==> src/rtl/capture_pkg.sv <==
// capture_pkg: shared state encoding and default starvation limit for the
// capture/forward merge arbiter.
package capture_pkg;
    typedef enum logic [1:0] {
        IDLE = 2'd0,
        GNT0 = 2'd1,
        GNT1 = 2'd2
    } arb_state_t;
    localparam int STARVE_LIMIT_DEFAULT = 4;
endpackage

==> src/rtl/capture_merge_arbiter_if.sv <==
// capture_merge_arbiter_if: one AXI4-Stream beat bundle with master/slave views.
interface capture_merge_arbiter_if #(
    parameter int C_AXIS_DATA_WIDTH  = 256,
    parameter int C_AXIS_TUSER_WIDTH = 128
);
    logic [C_AXIS_DATA_WIDTH-1:0]   tdata;
    logic [C_AXIS_DATA_WIDTH/8-1:0] tstrb;
    logic [C_AXIS_TUSER_WIDTH-1:0]  tuser;
    logic                           tvalid;
    logic                           tready;
    logic                           tlast;
    modport master (output tdata, tstrb, tuser, tvalid, tlast, input tready);
    modport slave (input tdata, tstrb, tuser, tvalid, tlast, output tready);
endinterface

==> src/rtl/pkt_counter.sv <==
// pkt_counter: 32-bit wrapping event counter with sync clear; only built
// when CAPTURE_MERGE_ARBITER_STATS_EN is defined.
`ifdef CAPTURE_MERGE_ARBITER_STATS_EN
module pkt_counter (
    input  logic        axi_aclk,
    input  logic        axi_reset,
    input  logic        en,
    output logic [31:0] cnt
);
    always_ff @(posedge axi_aclk) begin
        if (axi_reset) cnt <= '0;
        else if (en) cnt <= cnt + 32'd1;
    end
endmodule
`endif

==> src/rtl/capture_merge_arbiter.sv <==
// capture_merge_arbiter: packet-granular 2:1 AXI4-Stream merge, input 0 preferred,
// input 1 protected by a starvation limit; stats via CAPTURE_MERGE_ARBITER_STATS_EN.
module capture_merge_arbiter
    import capture_pkg::*;
#(
    parameter int STARVE_LIMIT = STARVE_LIMIT_DEFAULT
) (
    input  logic                    axi_aclk,
    input  logic                    axi_reset,
    input  logic                    arb_en,
    capture_merge_arbiter_if.slave  s_axis_0,
    capture_merge_arbiter_if.slave  s_axis_1,
    capture_merge_arbiter_if.master m_axis,
    output logic [31:0]             pkt_cnt_0,
    output logic [31:0]             pkt_cnt_1
);
    localparam logic [7:0] LIMIT = 8'(STARVE_LIMIT);

    arb_state_t state, state_nx;
    logic [7:0] starve_cnt, starve_nx;
    logic       sel1, done;

    always_ff @(posedge axi_aclk) begin
        if (axi_reset) begin
            state      <= IDLE;
            starve_cnt <= '0;
        end else begin
            state      <= state_nx;
            starve_cnt <= starve_nx;
        end
    end

    assign sel1 = (state == GNT1);
    assign done = m_axis.tvalid && m_axis.tready && m_axis.tlast;

    // Grants are only decided in IDLE, which forces one bubble between packets.
    always_comb begin
        state_nx  = state;
        starve_nx = starve_cnt;
        case (state)
            IDLE: if (arb_en) begin
                if (s_axis_1.tvalid && (!s_axis_0.tvalid || starve_cnt == LIMIT)) begin
                    state_nx  = GNT1;
                    starve_nx = '0;
                end else if (s_axis_0.tvalid) begin
                    state_nx  = GNT0;
                    starve_nx = !s_axis_1.tvalid ? 8'd0 : (starve_cnt < LIMIT) ? starve_cnt + 8'd1 : LIMIT;
                end
            end
            GNT0, GNT1: state_nx = done ? IDLE : state;
            default: state_nx = IDLE;
        endcase
    end

    assign m_axis.tdata    = sel1 ? s_axis_1.tdata : s_axis_0.tdata;
    assign m_axis.tstrb    = sel1 ? s_axis_1.tstrb : s_axis_0.tstrb;
    assign m_axis.tuser    = sel1 ? s_axis_1.tuser : s_axis_0.tuser;
    assign m_axis.tlast    = sel1 ? s_axis_1.tlast : s_axis_0.tlast;
    assign m_axis.tvalid   = (state == GNT0) ? s_axis_0.tvalid : sel1 ? s_axis_1.tvalid : 1'b0;
    assign s_axis_0.tready = (state == GNT0) && m_axis.tready;
    assign s_axis_1.tready = sel1 && m_axis.tready;

`ifdef CAPTURE_MERGE_ARBITER_STATS_EN
    pkt_counter u_cnt_0 (.axi_aclk(axi_aclk), .axi_reset(axi_reset), .en(done && !sel1), .cnt(pkt_cnt_0));
    pkt_counter u_cnt_1 (.axi_aclk(axi_aclk), .axi_reset(axi_reset), .en(done && sel1), .cnt(pkt_cnt_1));
`else
    assign pkt_cnt_0 = '0;
    assign pkt_cnt_1 = '0;
`endif
endmodule

==> src/flat_wrapper.sv <==
// flat-port wrapper written by rule: the top's interface ports become plain ports
module capture_merge_arbiter_flat import capture_pkg::*;
#(
    parameter int STARVE_LIMIT = STARVE_LIMIT_DEFAULT
)
  (axi_aclk, axi_reset, arb_en, pkt_cnt_0, pkt_cnt_1, s_axis_0_tdata, s_axis_0_tstrb, s_axis_0_tuser, s_axis_0_tvalid, s_axis_0_tlast, s_axis_0_tready, s_axis_1_tdata, s_axis_1_tstrb, s_axis_1_tuser, s_axis_1_tvalid, s_axis_1_tlast, s_axis_1_tready, m_axis_tdata, m_axis_tstrb, m_axis_tuser, m_axis_tvalid, m_axis_tlast, m_axis_tready);
  capture_merge_arbiter_if s_axis_0_i ();
  capture_merge_arbiter_if s_axis_1_i ();
  capture_merge_arbiter_if m_axis_i ();
  input  logic axi_aclk;
  input  logic axi_reset;
  input  logic arb_en;
  output logic [31:0] pkt_cnt_0;
  output logic [31:0] pkt_cnt_1;
  input wire logic [$bits(s_axis_0_i.tdata)-1:0] s_axis_0_tdata;
  input wire logic [$bits(s_axis_0_i.tstrb)-1:0] s_axis_0_tstrb;
  input wire logic [$bits(s_axis_0_i.tuser)-1:0] s_axis_0_tuser;
  input wire logic [$bits(s_axis_0_i.tvalid)-1:0] s_axis_0_tvalid;
  input wire logic [$bits(s_axis_0_i.tlast)-1:0] s_axis_0_tlast;
  output wire logic [$bits(s_axis_0_i.tready)-1:0] s_axis_0_tready;
  input wire logic [$bits(s_axis_1_i.tdata)-1:0] s_axis_1_tdata;
  input wire logic [$bits(s_axis_1_i.tstrb)-1:0] s_axis_1_tstrb;
  input wire logic [$bits(s_axis_1_i.tuser)-1:0] s_axis_1_tuser;
  input wire logic [$bits(s_axis_1_i.tvalid)-1:0] s_axis_1_tvalid;
  input wire logic [$bits(s_axis_1_i.tlast)-1:0] s_axis_1_tlast;
  output wire logic [$bits(s_axis_1_i.tready)-1:0] s_axis_1_tready;
  output wire logic [$bits(m_axis_i.tdata)-1:0] m_axis_tdata;
  output wire logic [$bits(m_axis_i.tstrb)-1:0] m_axis_tstrb;
  output wire logic [$bits(m_axis_i.tuser)-1:0] m_axis_tuser;
  output wire logic [$bits(m_axis_i.tvalid)-1:0] m_axis_tvalid;
  output wire logic [$bits(m_axis_i.tlast)-1:0] m_axis_tlast;
  input wire logic [$bits(m_axis_i.tready)-1:0] m_axis_tready;
  assign s_axis_0_i.tdata = s_axis_0_tdata;
  assign s_axis_0_i.tstrb = s_axis_0_tstrb;
  assign s_axis_0_i.tuser = s_axis_0_tuser;
  assign s_axis_0_i.tvalid = s_axis_0_tvalid;
  assign s_axis_0_i.tlast = s_axis_0_tlast;
  assign s_axis_0_tready = s_axis_0_i.tready;
  assign s_axis_1_i.tdata = s_axis_1_tdata;
  assign s_axis_1_i.tstrb = s_axis_1_tstrb;
  assign s_axis_1_i.tuser = s_axis_1_tuser;
  assign s_axis_1_i.tvalid = s_axis_1_tvalid;
  assign s_axis_1_i.tlast = s_axis_1_tlast;
  assign s_axis_1_tready = s_axis_1_i.tready;
  assign m_axis_tdata = m_axis_i.tdata;
  assign m_axis_tstrb = m_axis_i.tstrb;
  assign m_axis_tuser = m_axis_i.tuser;
  assign m_axis_tvalid = m_axis_i.tvalid;
  assign m_axis_tlast = m_axis_i.tlast;
  assign m_axis_i.tready = m_axis_tready;
  capture_merge_arbiter #(.STARVE_LIMIT(STARVE_LIMIT)) u_core (.axi_aclk(axi_aclk), .axi_reset(axi_reset), .arb_en(arb_en), .s_axis_0(s_axis_0_i), .s_axis_1(s_axis_1_i), .m_axis(m_axis_i), .pkt_cnt_0(pkt_cnt_0), .pkt_cnt_1(pkt_cnt_1));
endmodule
==> config.mk <==
export PLATFORM = asap7
export DESIGN_NAME = capture_merge_arbiter_flat
export DESIGN_NICKNAME = d
export VERILOG_FILES = /design/src/rtl/capture_pkg.sv /design/src/rtl/capture_merge_arbiter_if.sv /design/src/rtl/pkt_counter.sv /design/src/rtl/capture_merge_arbiter.sv /design/src/flat_wrapper.sv
export SDC_FILE = /design/constraint.sdc
export NUM_CORES = 1
export LEC_CHECK = 0
export BUFFER_PORTS_ARGS = -buffer_cell BUFx2_ASAP7_75t_R
export CAP_MARGIN = 20
export CORE_AREA = 2 2 43 43.2
export CORNER = TC
export DETAILED_ROUTE_END_ITERATION = 10
export DIE_AREA = 0 0 45 45.2
export SLEW_MARGIN = 10
export SYNTH_ARGS = -nofsm -noshare
export SYNTH_HDL_FRONTEND = slang
export SYNTH_SLANG_ARGS = --single-unit
==> constraint.sdc <==
# times in ps, capacitances in fF
create_clock -name axi_aclk -period 240 [get_ports axi_aclk]
set_clock_uncertainty 10 [all_clocks]
set_input_delay 24 -clock axi_aclk [delete_from_list [all_inputs] [get_ports axi_aclk]]
set_output_delay 24 -clock axi_aclk [all_outputs]
set_load 2 [all_outputs]
==> reports/metrics.cfg, run 1 <==
[critical_path]
cp_max_fo=8
cp_top_family=buffers and inverters
crit_path_end_kind=primary output
path_class=register to primary output
critPathRequiredTime_ps=206
cp-start-kind=register
reg2reg_slack_ps=-39
cp_cell_sequence=BUFx6f -> NAND2x2 -> BUFx6f -> BUFx12f -> BUFx3 -> BUFx12f -> AO21x1 -> BUFx3
cp_num_buf_inv=6
arrival_ps=310
max_stage_delay_ps=78
cp_slowest_cell=DFFHQNx3
r2r_cells=7
r2r_end=u_core.state[1]
rr_startpoint=u_core.state[0]

[timing]
timing.final.ws_setup_ps=-104
rsz0062_at_grt=yes
period_needed_ps=344
post-route-period-util_pct=144
relSlewSlack_pct=70.7
holdWs_ps=8.62
final_max_slew_viol_count=0
tightest_slew_ps=93.7
fmax_mhz=2900
hold_viol_final=0
setup_viol=425

[power]
intPower_uw=721
p_sw_share_pct=44.5
power_density_mw_per_mm2=5920
power_switching_uw=579
power_frac_seq_pct=2.3
clkPwrFrac_pct=4.5
ir_drop_v=0.00118
power_frac_comb_pct=93.2
p_leak_uw=0.247

[drt]
vias=19300
ant_nets=0
drc=0
routed_via_density=7.09
first_pass_iters=4
routed_wl_mm=18.6
wire_per_inst_um=6.84
drtIter0Drc=386

[global_route]
grt_usage_pct=10.2
grt_remaining_overflow=0
grt_pass1_wl_mm=21.6
first_global_vias=17200
grt_max_degree=66

[synthesis]
syn_avg_cell_area_um2=0.0885
synth_seq_area_share_pct=1.52
synthCells=1081
yosysWarnings=1
synth_area_um2=95.7
yosys.cell_types.count=26
ys_seq_elements=5

[layout]
diodes=0
fill_cells=6935
drive_gt1_share_pct=62.2
finalNetCount=3186
area_growth_pct=130

[run_status]
failed_checks=setup timing
status=complete, but fails checks

[clock_tree]
clk_latency_ps=42
ctsRootBufferMaster=BUFx8
numClockSinks=5
ctsLongestPathBuffers=2
cts-buffers-inserted=3
clk_pin_slew_ps=9
htree_levels=1
cts_tree=built

[floorplanning]
rows=152
die_h_um=45.2
ios=1324
die_area_mm2=0.00203
start_util_pct=5.70
core_mm2=0.00168
fp.dieW_um=45

[placement]
dpl_worst_slack_ps=-93.9
hpwl_mm=16.9
gp_congestion=0.727
io_buffer_count=1259

[worst_hold_path]
hold_end=u_core.state[0]
hold_class=input pin to register
worst_hold_startpoint=s_axis_0_tlast
min_path_cells=3

[flow_run]
max-cap-violations=0

registers in the layout (all words and copies together) (netlist names):
signal	flops
u_core.starve_cnt	3
u_core.state	2
area by class of cell:
cell class / instances / area (um^2) / share of cell area, %
timing repair buffer: 1401 / 125 / 57.0
multi-input combinational: 865 / 78.1 / 35.5
tap: 381 / 11.1 / 5.06
tie: 64 / 2.80 / 1.27
sequential: 5 / 1.49 / 0.677
clock buffer: 4 / 0.598 / 0.272
inverter: 6 / 0.408 / 0.186
logic make-up (layout without fill, tap and decap cells):
group	Yosys count	count (layout)	share of synthesized area, %
and+or+nand+nor	437	437	40.2
buffers and inverters	210	1411	18.5
other	1	64	0.0457
DFF	5	5	1.52
AOI/OAI and AO/OA	428	428	39.8
Yosys cell counts:
| cell | instances | share of area, % |
|---|---|---|
| OR3x1 | 2 | 0.18 |
| OAI21x1 | 2 | 0.24 |
| INVx1 | 5 | 0.23 |
| AO21x2 | 19 | 2.0 |
| AO21x1 | 399 | 36 |
| TIELOx1 | 1 | 0.046 |
| AND4x1 | 3 | 0.32 |
| AND2x2 | 2 | 0.18 |
| DFFHQNx1 | 5 | 1.5 |
| BUFx6f | 23 | 3.5 |
| OR5x1 | 1 | 0.12 |
| NAND2x2 | 1 | 0.15 |
| BUFx12f | 2 | 0.55 |
| NAND2x1 | 3 | 0.27 |
| BUFx4f | 1 | 0.12 |
| AND3x1 | 422 | 39 |
| OA21x2 | 4 | 0.43 |
| NOR2x1 | 1 | 0.091 |
| BUFx3 | 26 | 2.4 |
| NAND3x1 | 1 | 0.17 |
| OR2x2 | 1 | 0.091 |
| BUFx2 | 152 | 12 |
| AO32x1 | 1 | 0.12 |
| INVx4 | 1 | 0.091 |
| AOI211x1 | 2 | 0.37 |
| OAI22x1 | 1 | 0.15 |
routing by layer:
metal | up-vias | wire (um) | global-route usage (%)
M1 | 6362 | - | -
M2 | 9696 | 4970 | 15.0
M3 | 2395 | 7080 | 17.0
M4 | 847 | 4250 | 12.2
M5 | 14 | 2310 | 7.25
M6 | 6 | 21 | 0.0906
M7 | - | 8 | 0
cells in the final DEF, fill, tap and decap left out, types with 2 or more instances in the layout:
cell type  count
AND2x2         2
AND3x1       402
AND3x2         8
AND3x4        12
AND4x1         3
AO21x1       395
AO21x2        23
AOI211x1       2
BUFx12f       57
BUFx16f       15
BUFx2       1064
BUFx24         4
BUFx3        203
BUFx4          4
BUFx4f         3
BUFx6f        48
BUFx8          7
DFFHQNx1       4
INVx1          5
NAND2x1        3
OA21x2         4
OAI21x1        2
OR3x1          2
TIELOx1       64
worst max path at each step:
stage / start / to / slack, ps / depth (start not counted)
4_1_cts: u_core.state[1] / m_axis_tuser[23] / -98 / 8
2_1_floorplan: u_core.state[0] / m_axis_tdata[100] / 8 / 5
3_5_place_dp: u_core.state[1] / m_axis_tdata[252] / -94 / 6
5_1_grt: u_core.state[0] / m_axis_tuser[75] / -115 / 7
6_report: u_core.state[0] / m_axis_tuser[16] / -104 / 8
3_3_place_gp: u_core.state[1] / m_axis_tdata[188] / -100 / 6
metrics by stage:
stage          cell area [um^2]  instances  util (%)  TNS, ps  power, uW
6_report                    220       2726      13.1   -37963       1300
5_1_grt                     220       2726      13.1   -42951       1350
4_1_cts                     210       2691      12.5   -36588       1240
3_5_place_dp                192       2635      11.4   -25672       1070
3_3_place_gp                192       2635      11.4   -28040       1070
2_1_floorplan              98.4       1144         -        0        524
tightest hold or removal path, delay by kind of cell:
kind / cells / cell delay [ps]
buffers and inverters: 1 / 19
AO/OA/AOI/OAI: 2 / 29
power groups by stage:
stage,logic (uW),registers [uW],clock network [uW]
5_1_grt,1260,29.7,59.9
6_report,1210,29.6,58.4
4_1_cts,1150,29.4,58.3
2_1_floorplan,495,29.1,0
3_3_place_gp,1040,29.8,0
3_5_place_dp,1040,29.7,0
what timing repair did:
item | CTS | global route
gates cloned | 35 | 17
resized for setup | 268 | 155
hold buffers | 1 | 0
setup endpoints to repair | 425 | 425
setup buffers | 18 | 20
endpoints found under the hold margin | 2 | 0
pin swaps | 49 | 50
(Power assumes the default switching activity.)
==> run 2: changes to the inputs <==
--- a/config.mk
+++ b/config.mk
@@ -7,10 +7,13 @@
 export LEC_CHECK = 0
 export BUFFER_PORTS_ARGS = -buffer_cell BUFx2_ASAP7_75t_R
 export CAP_MARGIN = 20
-export CORE_AREA = 2 2 43 43.2
+export CELL_PAD_IN_SITES_DETAIL_PLACEMENT = 1
+export CELL_PAD_IN_SITES_GLOBAL_PLACEMENT = 1
+export CORE_AREA = 2 2 43.8 44
 export CORNER = TC
 export DETAILED_ROUTE_END_ITERATION = 10
-export DIE_AREA = 0 0 45 45.2
+export DIE_AREA = 0 0 45.8 46
+export PLACE_DENSITY_LB_ADDON = 0.1
 export SLEW_MARGIN = 10
 export SYNTH_ARGS = -nofsm -noshare
 export SYNTH_HDL_FRONTEND = slang
==> run 2 against run 1 <==
The run still ends with setup timing unresolved. Cell area decreased by 1.9%. Core utilization decreased by 0.66 points. Critical path depth increased by 1. Non-clock buffer count increased by 9. Register-to-register slack improved by 6 ps. Sequential power decreased by 2%. Die area increased by 3.6%.
==> reports/metrics.cfg, run 2 (synthesis results as in run 1) <==
[power]
power_frac_seq_pct=2.2  ; was 2.3%
power_density_mw_per_mm2=6100  ; was 5920 mW/mm^2
power_switching_uw=585  ; was 579 uW
p_leak_uw=0.232  ; was 0.247 uW
ir_drop_v=0.00124  ; was 0.00118 V
finalPower_uw=1320  ; was 1300 uW
intPower_uw=730  ; was 721 uW
clkPwrFrac_pct=4.4  ; was 4.5%
p_sw_share_pct=44.5  ; about the same
power_frac_comb_pct=93.4  ; was 93.2%

[drt]
ant_nets=0  ; unchanged
drc=0  ; unchanged
first_pass_iters=4  ; unchanged
routed_wl_mm=16.7  ; was 18.6 mm
vias=19100  ; was 19.3k
routed_via_density=6.96  ; was 7.09
drt-m2-wl_mm=5.37  ; was 4.97 mm
wire_per_inst_um=6.10  ; was 6.84 um
wl_m4_mm=3.01  ; was 4.25 mm
drtIter0Drc=267  ; was 386
dr_wl_m3_mm=6.29  ; was 7.08 mm

[global_route]
grt_max_degree=60  ; was 66
grt_usage_pct=8.71  ; was 10.2%
grt_remaining_overflow=0  ; unchanged
grt_pass1_wl_mm=19.8  ; was 21.6 mm
first_global_vias=17700  ; was 17.2k

[run_status]
status=complete, but fails checks  ; unchanged
failed_checks=setup timing  ; unchanged

[placement]
dpl_worst_slack_ps=-53.3  ; was -93.9 ps
io_buffer_count=1259  ; unchanged
gp_congestion=0.656  ; was 0.727
hpwl_mm=15.0  ; was 16.9 mm
place_area_um2=196  ; was 192 um^2

[clock_tree]
numClockSinks=5  ; unchanged
ctsRootBufferMaster=BUFx8  ; unchanged
htree_levels=1  ; unchanged
cts-buffers-inserted=3  ; unchanged
cts_tree=built  ; unchanged
clk_pin_slew_ps=9  ; about the same
ctsLongestPathBuffers=2  ; unchanged
clk_latency_ps=41  ; was 42 ps

[timing]
post-route-period-util_pct=139  ; was 144%
timing.final.ws_setup_ps=-93.5  ; was -104 ps
tightest_slew_ps=54.8  ; was 93.7 ps
setup_viol=424  ; was 425
relSlewSlack_pct=82.9  ; was 70.7%
holdWs_ps=3.34  ; was 8.62 ps
hold_viol_final=0  ; unchanged
period_needed_ps=333  ; was 344 ps
rsz0062_at_grt=yes  ; unchanged
fmax_mhz=3000  ; was 2900 MHz
final_max_slew_viol_count=0  ; unchanged

[critical_path]
crit_path_end_kind=primary output  ; unchanged
cp_max_fo=8  ; unchanged
cp-start-kind=register  ; unchanged
arrival_ps=299  ; was 310 ps
critPathRequiredTime_ps=206  ; about the same
path_class=register to primary output  ; unchanged

[layout]
final_common_cell=BUFx2  ; unchanged
finalNetCount=3195  ; was 3186
area_growth_pct=125  ; was 130%
drive_gt1_share_pct=62.3  ; was 62.2%
multi_input_area_um2=77.4  ; was 78.1 um^2
regArea_um2=1.49  ; unchanged
design_area_um2=216  ; was 220 um^2
largest_register=u_core.starve_cnt  ; unchanged
largest_reg_flops=3  ; unchanged
diodes=0  ; unchanged
fill_cells=8132  ; was 6935
post-route-util_pct=12.4  ; was 13.1%
top_regs=u_core.starve_cnt (3), u_core.state (2)  ; unchanged
final_cell_mix=BUFx2, AND3x1, AO21x1  ; unchanged

[floorplanning]
core_mm2=0.00174  ; was 0.00168 mm^2
die_area_mm2=0.00211  ; was 0.00203 mm^2
start_util_pct=5.51  ; was 5.70%
rows=154  ; was 152
die_h_um=46  ; was 45.2 um
ios=1324  ; unchanged
fp.dieW_um=45.8  ; was 45 um

[worst_hold_path]
hold_class=input pin to register  ; unchanged

[flow_run]
max-cap-violations=0  ; unchanged

==> run 2: cell count changes in the layout (fill, tap and decap cells not counted), sizes merged <==
cell | previous run | this run
BUF | 1405 | 1414
==> run 2: path summary, 6_finish.rpt <==
path,startpoint,end,slack [ps],cells past startpoint
worst max register to register,u_core.state[0],u_core.state[1],-33,8
worst max-delay path,u_core.state[0],m_axis_tdata[138],-93,9
worst min-delay path,s_axis_0_tlast,u_core.state[0],3,3
worst min register to register,u_core.starve_cnt[2],u_core.starve_cnt[2],55,1
==> run 2: layout make-up <==
cell class	count	share of cell area [%]
clock buffer	4	0.277
inverter	6	0.203
multi-input combinational	865	35.9
sequential	5	0.690
tap	386	5.22
tie	64	1.30
timing repair buffer	1410	56.4
==> run 2: power by group through the flow <==
| stage | combinational [uW] | clock (uW) | sequential (uW) |
|---|---|---|---|
| finish | 1230 | 58.0 | 28.9 |
| global route | 1290 | 59.9 | 29.1 |
| CTS | 1130 | 58.5 | 29.8 |
| detailed placement | 1070 | 0 | 29.9 |
| global placement | 1080 | 0 | 29.9 |
| floorplan | 495 | 0 | 29.1 |
==> run 2: per-layer routing <==
layer / global-route usage, % / vias to the layer above
M1: - / 6380
M2: 14.9 / 9855
M3: 14.4 / 1999
M4: 8.52 / 835
M5: 5.99 / 6
M6: 0 / 4
M7: 0 / -
==> run 2: critical path: stages (launching register included) <==
cell and delay [ps]:
DFFHQNx3 71, BUFx6f 25, BUFx12f 19, BUFx6f 19, BUFx12f 18, BUFx12f 18, BUFx12f 20, AND3x1 16
AO21x1 23, BUFx3 20
==> run 2: metrics by stage <==
stage	std cells	setup TNS, ps
final	2740	-32615
after global placement	2659	-12393
after detailed placement	2659	-12070
after floorplan	1144	0
after global routing	2740	-38056
after CTS	2686	-32475
==> run 2: what timing repair did <==
item                                   in CTS  in global routing
endpoints found under the hold margin       2                  0
setup endpoints to repair                 422                424
resized for setup                          97                149
hold buffers                                1                  0
setup buffers                               6                 27
cloned                                     16                 27
pin swaps                                  18                 31
==> run 3: changes to the inputs <==
--- a/config.mk
+++ b/config.mk
@@ -14,6 +14,7 @@
 export DETAILED_ROUTE_END_ITERATION = 10
 export DIE_AREA = 0 0 45.8 46
 export PLACE_DENSITY_LB_ADDON = 0.1
+export SKIP_CTS_REPAIR_TIMING = 1
 export SLEW_MARGIN = 10
 export SYNTH_ARGS = -nofsm -noshare
 export SYNTH_HDL_FRONTEND = slang
==> run 3 against run 2 <==
The flow still finishes with violations (setup timing). Flip-flop and latch count did not move. First-iteration DRC count rose by 9.7%. Critical path depth shrank 3. Core utilization decreased by 0.093 points. Sequential power is 4% higher. Clock power hardly changed. Wire length down 0.12%. Die area unchanged.
==> reports/metrics.cfg, run 3 (synthesis results as in run 1) <==
[run_status]
status=complete, but fails checks  ; unchanged
failed_checks=setup timing  ; unchanged

[floorplanning]
die_h_um=46  ; unchanged
ios=1324  ; unchanged
start_util_pct=5.51  ; unchanged
fp.dieW_um=45.8  ; unchanged
die_area_mm2=0.00211  ; unchanged
rows=154  ; unchanged
core_mm2=0.00174  ; unchanged

[critical_path]
cp_max_fo=33  ; was 8
arrival_ps=298  ; was 299 ps
worstSetupStartpoint=u_core.state[0]  ; unchanged
cp-start-kind=register  ; unchanged
rr_startpoint=u_core.state[0]  ; unchanged
critPathRequiredTime_ps=206  ; about the same
crit_path_end_kind=primary output  ; unchanged
path_class=register to primary output  ; unchanged

[drt]
routed_wl_mm=16.7  ; about the same
wl_m4_mm=3.00  ; was 3.01 mm
dr_wl_m3_mm=6.28  ; was 6.29 mm
drc=0  ; unchanged
wire_per_inst_um=6.12  ; was 6.10 um
drtIter0Drc=293  ; was 267
routed_via_density=6.95  ; was 6.96
ant_nets=0  ; unchanged
drt-m2-wl_mm=5.34  ; was 5.37 mm
first_pass_iters=4  ; unchanged
vias=19000  ; was 19.1k

[timing]
final_max_slew_viol_count=0  ; unchanged
timing.final.ws_setup_ps=-91.6  ; was -93.5 ps
tightest_slew_ps=54.7  ; was 54.8 ps
tns_ps=-33287  ; was -32615 ps
period_needed_ps=332  ; was 333 ps
rsz0062_at_grt=yes  ; unchanged
relSlewSlack_pct=82.9  ; about the same
hold_viol_final=0  ; unchanged
post-route-period-util_pct=138  ; was 139%
fmax_mhz=3020  ; was 3000 MHz
setup_viol=425  ; was 424

[layout]
diodes=0  ; unchanged
design_area_um2=214  ; was 216 um^2
finalNetCount=3182  ; was 3195
regArea_um2=1.49  ; unchanged
layoutNonFillerInstCount=2727  ; was 2740
area_growth_pct=124  ; was 125%
fill_cells=8085  ; was 8132
final_cell_mix=BUFx2, AND3x1, AO21x1  ; unchanged
post-route-util_pct=12.3  ; was 12.4%
drive_gt1_share_pct=61.9  ; was 62.3%
top_regs=u_core.starve_cnt (3), u_core.state (2)  ; unchanged
multi_input_area_um2=77.2  ; was 77.4 um^2
largest_register=u_core.starve_cnt  ; unchanged
largest_reg_flops=3  ; unchanged
final_common_cell=BUFx2  ; unchanged

[power]
p_leak_uw=0.230  ; was 0.232 uW
finalPower_uw=1280  ; was 1320 uW
power_density_mw_per_mm2=6000  ; was 6100 mW/mm^2
ir_drop_v=0.00124  ; about the same

[worst_hold_path]
worst_hold_startpoint=s_axis_0_tlast  ; unchanged
hold_class=input pin to register  ; unchanged

[global_route]
grt_pass1_wl_mm=19.4  ; was 19.8 mm
first_global_vias=17600  ; was 17.7k
grt_usage_pct=8.56  ; was 8.71%
grt_remaining_overflow=0  ; unchanged
grt_max_degree=60  ; unchanged

[flow_run]
max-cap-violations=0  ; unchanged

[placement]
dp.cells=2659  ; unchanged
gp_congestion=0.656  ; unchanged
io_buffer_count=1259  ; unchanged
place_area_um2=196  ; unchanged
hpwl_mm=15.0  ; unchanged

[clock_tree]
ctsRootBufferMaster=BUFx8  ; unchanged
htree_levels=1  ; unchanged
ctsLongestPathBuffers=2  ; unchanged
clk_pin_slew_ps=9  ; about the same
cts-buffers-inserted=3  ; unchanged
numClockSinks=5  ; unchanged
cts_tree=built  ; unchanged
clk_latency_ps=41  ; about the same

## run 3: changes by cell type in the layout (fill, tap and decap cells not counted), sizes merged
cell	before	now
BUF	1414	1401
## run 3: cell type report
cell class | count | area share, %
Inverter | 6 | 0.198
Sequential cell | 5 | 0.695
Multi-Input combinational cell | 865 | 36.1
Clock buffer | 4 | 0.279
Tie cell | 64 | 1.31
Tap cell | 386 | 5.26
Timing Repair Buffer | 1397 | 56.2
## run 3: metrics by stage
step / worst slack (ps) / hold slack [ps]
after floorplan: 8.11 / 9.69
after global placement: -54.6 / 38.4
after detailed placement: -53.3 / 37.9
after CTS: -100 / -7.11
after global routing: -103 / 4.39
final: -91.6 / 3.25
## run 3: routing by layer
metal  share of wire, %  up-vias  track usage [%]
M1                    -     6354                -
M2                   32     9768             14.6
M3                   38     1987             14.0
M4                   18      831             8.54
M5                   12       10             6.05
M6               0.0060        4                0
M7                    0        -                0
## run 3: path summary, 6_finish.rpt
kind,depth (start not counted),to,slack [ps]
worst min register to register,1,u_core.starve_cnt[2],55
worst max-delay path,6,m_axis_tdata[90],-92
worst min-delay path,3,u_core.state[0],3
worst max register to register,7,u_core.state[1],-38
## run 3: critical path: stages, from the launching register on
cell and delay [ps]:
DFFHQNx3 83, BUFx12f 29, BUFx3 22, BUFx6f 26, AND3x1 26, AO21x1 29
BUFx2 27
## run 3: power by group
group | total, uW | switching (uW) | internal, uW
Combinational | 1200 | 561 | 633
Sequential | 30.0 | 2.54 | 27.4
Clock | 58.2 | 12.1 | 46.1
Total | 1280 | 576 | 707
